### config.mk
export PLATFORM = ihp-sg13g2
export DESIGN_NAME = dmem_block_mover
export DESIGN_NICKNAME = d
export VERILOG_FILES = /design/src/rtl/dmem_block_mover.sv
export SDC_FILE = /design/constraint.sdc
export NUM_CORES = 1
export LEC_CHECK = 0
export BUFFER_PORTS_ARGS = -buffer_cell sg13g2_buf_1
export CORE_MARGIN = 20
export CORE_UTILIZATION = 27
export CTS_BUF_LIST = sg13g2_buf_8 sg13g2_buf_16
export DETAILED_ROUTE_END_ITERATION = 10
export SLEW_MARGIN = 10
export SYNTH_ARGS = -nofsm -noshare
export SYNTH_HDL_FRONTEND = slang
export SYNTH_SLANG_ARGS = --single-unit
export TNS_END_PERCENT = 30
### constraint.sdc
create_clock -name clk -period 2.2 [get_ports clk]
set_input_delay 0.22 -clock clk [delete_from_list [all_inputs] [get_ports clk]]
set_output_delay 0.22 -clock clk [all_outputs]
set_load 0.02 [all_outputs]
### src/rtl/dmem_block_mover.sv
// Byte-wide data-memory initiator: overlap-safe block copy (memmove) or block
// fill on a single start pulse, one memory access per cycle, registered bus.
module dmem_block_mover #(
  parameter int AW = 8
) (
  input  logic          clk,
  input  logic          rst_n,
  input  logic          start,
  input  logic          mode,
  input  logic [AW-1:0] src_addr,
  input  logic [AW-1:0] dst_addr,
  input  logic [AW-1:0] length,
  input  logic [7:0]    fill_value,
  output logic [AW-1:0] mem_addr,
  output logic          mem_read,
  output logic          mem_write,
  output logic [7:0]    mem_wdata,
  input  logic [7:0]    mem_rdata,
  output logic          busy,
  output logic          done,
  output logic [AW-1:0] count
);

  typedef enum logic [2:0] {
    S_IDLE = 3'd0,
    S_RD   = 3'd1,
    S_WR   = 3'd2,
    S_FILL = 3'd3,
    S_FIN  = 3'd4
  } state_e;

  state_e        state_q;
  logic [AW-1:0] src_q;
  logic [AW-1:0] dst_q;
  logic [AW-1:0] len_q;
  logic [AW-1:0] idx_q;
  logic [AW-1:0] count_q;
  logic [7:0]    fill_q;
  logic          backward_q;
  logic [AW-1:0] mem_addr_q;
  logic          mem_read_q;
  logic          mem_write_q;
  logic [7:0]    mem_wdata_q;
  logic          busy_q;
  logic          done_q;

  logic [AW-1:0] delta_s;
  logic          back_start_s;
  logic [AW-1:0] idx_init_s;
  logic [AW-1:0] idx_d;
  logic [AW-1:0] count_d;
  logic          last_s;

  // Direction decision at start, and next index/count during the transfer
  always_comb begin
    delta_s      = dst_addr - src_addr;
    back_start_s = !mode && (delta_s != {AW{1'b0}}) && (delta_s < length);
    idx_init_s   = back_start_s ? (length - AW'(1)) : {AW{1'b0}};
    idx_d        = backward_q ? (idx_q - AW'(1)) : (idx_q + AW'(1));
    count_d      = count_q + AW'(1);
    last_s       = (count_d == len_q);
  end

  // Transfer FSM; bus outputs are loaded for the state being entered
  always_ff @(posedge clk or negedge rst_n) begin
    if (!rst_n) begin
      state_q     <= S_IDLE;
      src_q       <= {AW{1'b0}};
      dst_q       <= {AW{1'b0}};
      len_q       <= {AW{1'b0}};
      idx_q       <= {AW{1'b0}};
      count_q     <= {AW{1'b0}};
      fill_q      <= 8'h00;
      backward_q  <= 1'b0;
      mem_addr_q  <= {AW{1'b0}};
      mem_read_q  <= 1'b0;
      mem_write_q <= 1'b0;
      mem_wdata_q <= 8'h00;
      busy_q      <= 1'b0;
      done_q      <= 1'b0;
    end else begin
      case (state_q)
        S_IDLE: begin
          mem_addr_q  <= {AW{1'b0}};
          mem_read_q  <= 1'b0;
          mem_write_q <= 1'b0;
          mem_wdata_q <= 8'h00;
          busy_q      <= 1'b0;
          done_q      <= 1'b0;
          if (start) begin
            src_q      <= src_addr;
            dst_q      <= dst_addr;
            len_q      <= length;
            fill_q     <= fill_value;
            backward_q <= back_start_s;
            idx_q      <= idx_init_s;
            count_q    <= {AW{1'b0}};
            if (length == {AW{1'b0}}) begin
              state_q <= S_FIN;
              done_q  <= 1'b1;
            end else if (mode) begin
              state_q     <= S_FILL;
              busy_q      <= 1'b1;
              mem_write_q <= 1'b1;
              mem_addr_q  <= dst_addr + idx_init_s;
              mem_wdata_q <= fill_value;
            end else begin
              state_q    <= S_RD;
              busy_q     <= 1'b1;
              mem_read_q <= 1'b1;
              mem_addr_q <= src_addr + idx_init_s;
            end
          end else begin
            state_q <= S_IDLE;
          end
        end
        S_RD: begin
          // mem_wdata_q doubles as the holding register for the byte read
          state_q     <= S_WR;
          mem_read_q  <= 1'b0;
          mem_write_q <= 1'b1;
          mem_addr_q  <= dst_q + idx_q;
          mem_wdata_q <= mem_rdata;
          busy_q      <= 1'b1;
          done_q      <= 1'b0;
        end
        S_WR: begin
          count_q     <= count_d;
          mem_write_q <= 1'b0;
          mem_wdata_q <= 8'h00;
          if (last_s) begin
            state_q    <= S_FIN;
            mem_read_q <= 1'b0;
            mem_addr_q <= {AW{1'b0}};
            busy_q     <= 1'b0;
            done_q     <= 1'b1;
          end else begin
            state_q    <= S_RD;
            idx_q      <= idx_d;
            mem_read_q <= 1'b1;
            mem_addr_q <= src_q + idx_d;
            busy_q     <= 1'b1;
            done_q     <= 1'b0;
          end
        end
        S_FILL: begin
          count_q    <= count_d;
          mem_read_q <= 1'b0;
          if (last_s) begin
            state_q     <= S_FIN;
            mem_write_q <= 1'b0;
            mem_addr_q  <= {AW{1'b0}};
            mem_wdata_q <= 8'h00;
            busy_q      <= 1'b0;
            done_q      <= 1'b1;
          end else begin
            state_q     <= S_FILL;
            idx_q       <= idx_d;
            mem_write_q <= 1'b1;
            mem_addr_q  <= dst_q + idx_d;
            mem_wdata_q <= fill_q;
            busy_q      <= 1'b1;
            done_q      <= 1'b0;
          end
        end
        S_FIN: begin
          state_q     <= S_IDLE;
          mem_addr_q  <= {AW{1'b0}};
          mem_read_q  <= 1'b0;
          mem_write_q <= 1'b0;
          mem_wdata_q <= 8'h00;
          busy_q      <= 1'b0;
          done_q      <= 1'b0;
        end
        default: begin
          state_q     <= S_IDLE;
          mem_addr_q  <= {AW{1'b0}};
          mem_read_q  <= 1'b0;
          mem_write_q <= 1'b0;
          mem_wdata_q <= 8'h00;
          busy_q      <= 1'b0;
          done_q      <= 1'b0;
        end
      endcase
    end
  end

  assign mem_addr  = mem_addr_q;
  assign mem_read  = mem_read_q;
  assign mem_write = mem_write_q;
  assign mem_wdata = mem_wdata_q;
  assign busy      = busy_q;
  assign done      = done_q;
  assign count     = count_q;

endmodule

==> impl_metrics.ini <==
[route]
route.detailed.drc = 0
first_pass_iters = 4
wl_mm = 22.69
initialDrtViolationCount = 334
vias = 5180
wl_per_cell_um = 27.97
via_per_inst = 6.387
detail-route-antenna-nets = 0

[hold_path]
hold_path_depth = 3
hold_start = mem_rdata[0]
holdPathEnd = mem_wdata[0]$_DFF_PN0_
hp-class = primary input to flip-flop

[finish]
final_cell_mix = buf_1, nand2_1, dfrbpq_1
fin_nets = 847
fill_cells = 2470
syn2layout_area_growth_pct = 11.91
drive_gt1_share_pct = 4.809
n_antenna_cell = 0
final_common_cell = buf_1
final_core_util_pct = 31.02

[floorplan]
rows = 50
die_area_mm2 = 0.05463
taps = 0
io_pins = 72
fp.dieW_um = 233.7
dieHeight_um = 233.7
start_util_pct = 27.72
core-area_mm2 = 0.03656

[run]
maxCapViolCount = 0

[placement]
gp_congestion = 0.4901
place_ws_ns = 0.03522
portBuffers = 71
post-dp-hpwl_mm = 18.34

[worst_setup_path]
path_max_fanout = 7
end_kind = flip-flop
r2r_slack_ns = 0.21
required_ns = 2.35
worstPathArrival_ns = 2.14
r2r_end = mem_addr[5]$_DFF_PN0_
critical_path.startpoint_type = flip-flop
criticalPathCategory = flip-flop to flip-flop
r2r-start = idx_q[1]$_DFFE_PN0P_
reg2regPathDepth = 11

[synth]
synth_flop_cell = dfrbpq_1
seq_area_frac_synth_pct = 33.84
yosysWarnings = 1
syn_nets = 754
postSynthCellCount = 710
synth_top_area_share_pct = 33.84
synthTopCellsByArea = dfrbpq_1, xnor2_1, mux2_1
synthesis.area_mm2 = 0.01013
avgSynthCellArea_um2 = 14.27
synth-seq-cells = 70
synth.distinct_cells = 37
post-synth-top-area-cell = dfrbpq_1

[pwr]
power_mw = 8.011
vdd_drop_max_uv = 13490
p_per_area_mw_per_mm2 = 706.4
p_leak_nw = 1627

[timing]
setup_violations = 0
fin_ws_ns = 0.2064
rsz0062_at_grt = no
finalCritPeriodShare_pct = 90.62
whs_ns = 0.1183
drv_fanout = 1
layout_min_cycle_time_ns = 1.994
report.final.hold_viol_count = 0
fin_setup_tns_ns = 0
tightest_slew_ns = 0.3499
fmax_mhz = 501.6
slew_headroom_pct = 86.05
slew_viol_final = 0
skew_ns = 0.007158

[status]
violations = max-fanout violations
status = finished, violations left

[clock_tree]
cts.path.max_buffers = 2
cts_tree = done
numClockSinks = 70
clk_pin_slew_worst_paths_ns = 0.03
htreeDepth = 4
cts-root-buf = buf_8
clk_latency_ns = 0.29
cts_buffers = 17

[global_route]
track_usage_pct = 5.580
grt_pass1_vias = 5239
grt_max_degree = 17
antenna_found_initial = 0
gr-total-overflow = 0
grt_pass1_wl_mm = 35.19
## per-stage QoR
stage,instance area (um^2),std cells
after detailed placement,10470,776
final,11340,811
after floorplan,10130,710
after CTS,11270,803
after global routing,11340,811
after global placement,10470,776
## cells by family (layout without fill, tap and decap cells)
| family | count (synthesis) | count (layout) | share of synthesized area, % |
|---|---|---|---|
| buffers and inverters | 84 | 185 | 7.091 |
| and+or+nand+nor | 268 | 268 | 23.33 |
| AOI/OAI and AO/OA | 172 | 172 | 17.70 |
| muxes | 38 | 38 | 6.858 |
| xor gates and xnor gates | 78 | 78 | 11.17 |
| DFF | 70 | 70 | 33.84 |
## power breakdown
part           total, mW  internal [mW]  switching (mW)
logic               3.51           1.55            1.96
clock network       1.56           1.10           0.459
registers           2.94           2.57           0.370
## worst max-delay path, stage by stage (launching register included)
cell	delay, ns
dfrbpq_1	0.26
and2_1	0.17
mux2_1	0.12
xnor2_1	0.21
nor2b_1	0.16
a21o_1	0.15
nand2_1	0.11
a21oi_1	0.09
o21ai_1	0.10
xnor2_1	0.11
a221oi_1	0.24
nand4_1	0.12
## per-layer routing
| metal | share of wire, % | vias up | GRT usage, % | routed length (um) |
|---|---|---|---|---|
| Metal5 | 0 | - | 0 | 0 |
| Metal4 | 2.5 | 0 | 0 | 574 |
| Metal3 | 44 | 101 | 8.961 | 10050 |
| Metal2 | 53 | 2382 | 13.89 | 12060 |
| Metal1 | - | 2697 | - | - |
## synthesized netlist by cell type, types with 4 or more instances
master,instances
nand2_1,76
nand4_1,6
or3_1,4
and3_1,4
mux2_1,35
a22oi_1,26
nand3b_1,5
o21ai_1,62
or4_1,5
nor2_1,55
nor3_1,17
nand2b_1,19
and4_1,6
a21oi_1,44
or2_1,13
a221oi_1,20
and2_1,16
xnor2_1,59
inv_1,24
buf_4,11
nor2b_1,17
nand3_1,18
buf_2,9
buf_1,33
dfrbpq_1,70
xor2_1,19
a21o_1,17
## worst max-delay path by stage
| stage | cells past startpoint | end | slack [ns] | start |
|---|---|---|---|---|
| 3_3_place_gp | 12 | mem_addr[5]$_DFF_PN0_ | 0.12 | dst_addr[0] |
| 4_1_cts | 11 | mem_wdata[3]$_DFF_PN0_ | 0.06 | count[1]$_DFFE_PN0P_ |
| 5_1_grt | 10 | mem_addr[7]$_DFF_PN0_ | 0.005 | idx_q[1]$_DFFE_PN0P_ |
| 3_5_place_dp | 13 | idx_q[2]$_DFFE_PN0P_ | 0.04 | src_addr[0] |
| 2_1_floorplan | 14 | mem_addr[7]$_DFF_PN0_ | 0.36 | count[0]$_DFFE_PN0P_ |
| 6_report | 11 | mem_addr[5]$_DFF_PN0_ | 0.21 | idx_q[1]$_DFFE_PN0P_ |
## timing repair
| action | 4_1_cts | 5_1_grt |
|---|---|---|
| setup endpoints to repair | 0 | 14 |
| gates resized for setup | 0 | 1 |
| hold buffers | 0 | 0 |
| setup buffers | 0 | 8 |
## state kept, by name, indices dropped and copies added, names as in the netlist
signal      cells
count           8
dst_q           8
fill_q          8
idx_q           8
len_q           8
mem_addr        8
mem_wdata       8
src_q           8
backward_q      1
busy            1
done            1
mem_read        1
mem_write       1
state_q         1
## final cells by class
type,count,area (um^2),share of cell area [%]
clock buffers,17,749.3,6.608
clock inverters,10,54.43,0.4800
inverters,27,152.4,1.344
repair buffers,131,967.1,8.528
multi-input cells,556,5988,52.80
flip-flops and latches,70,3429,30.24
Note: power is estimated with default switching activity, not from simulation.
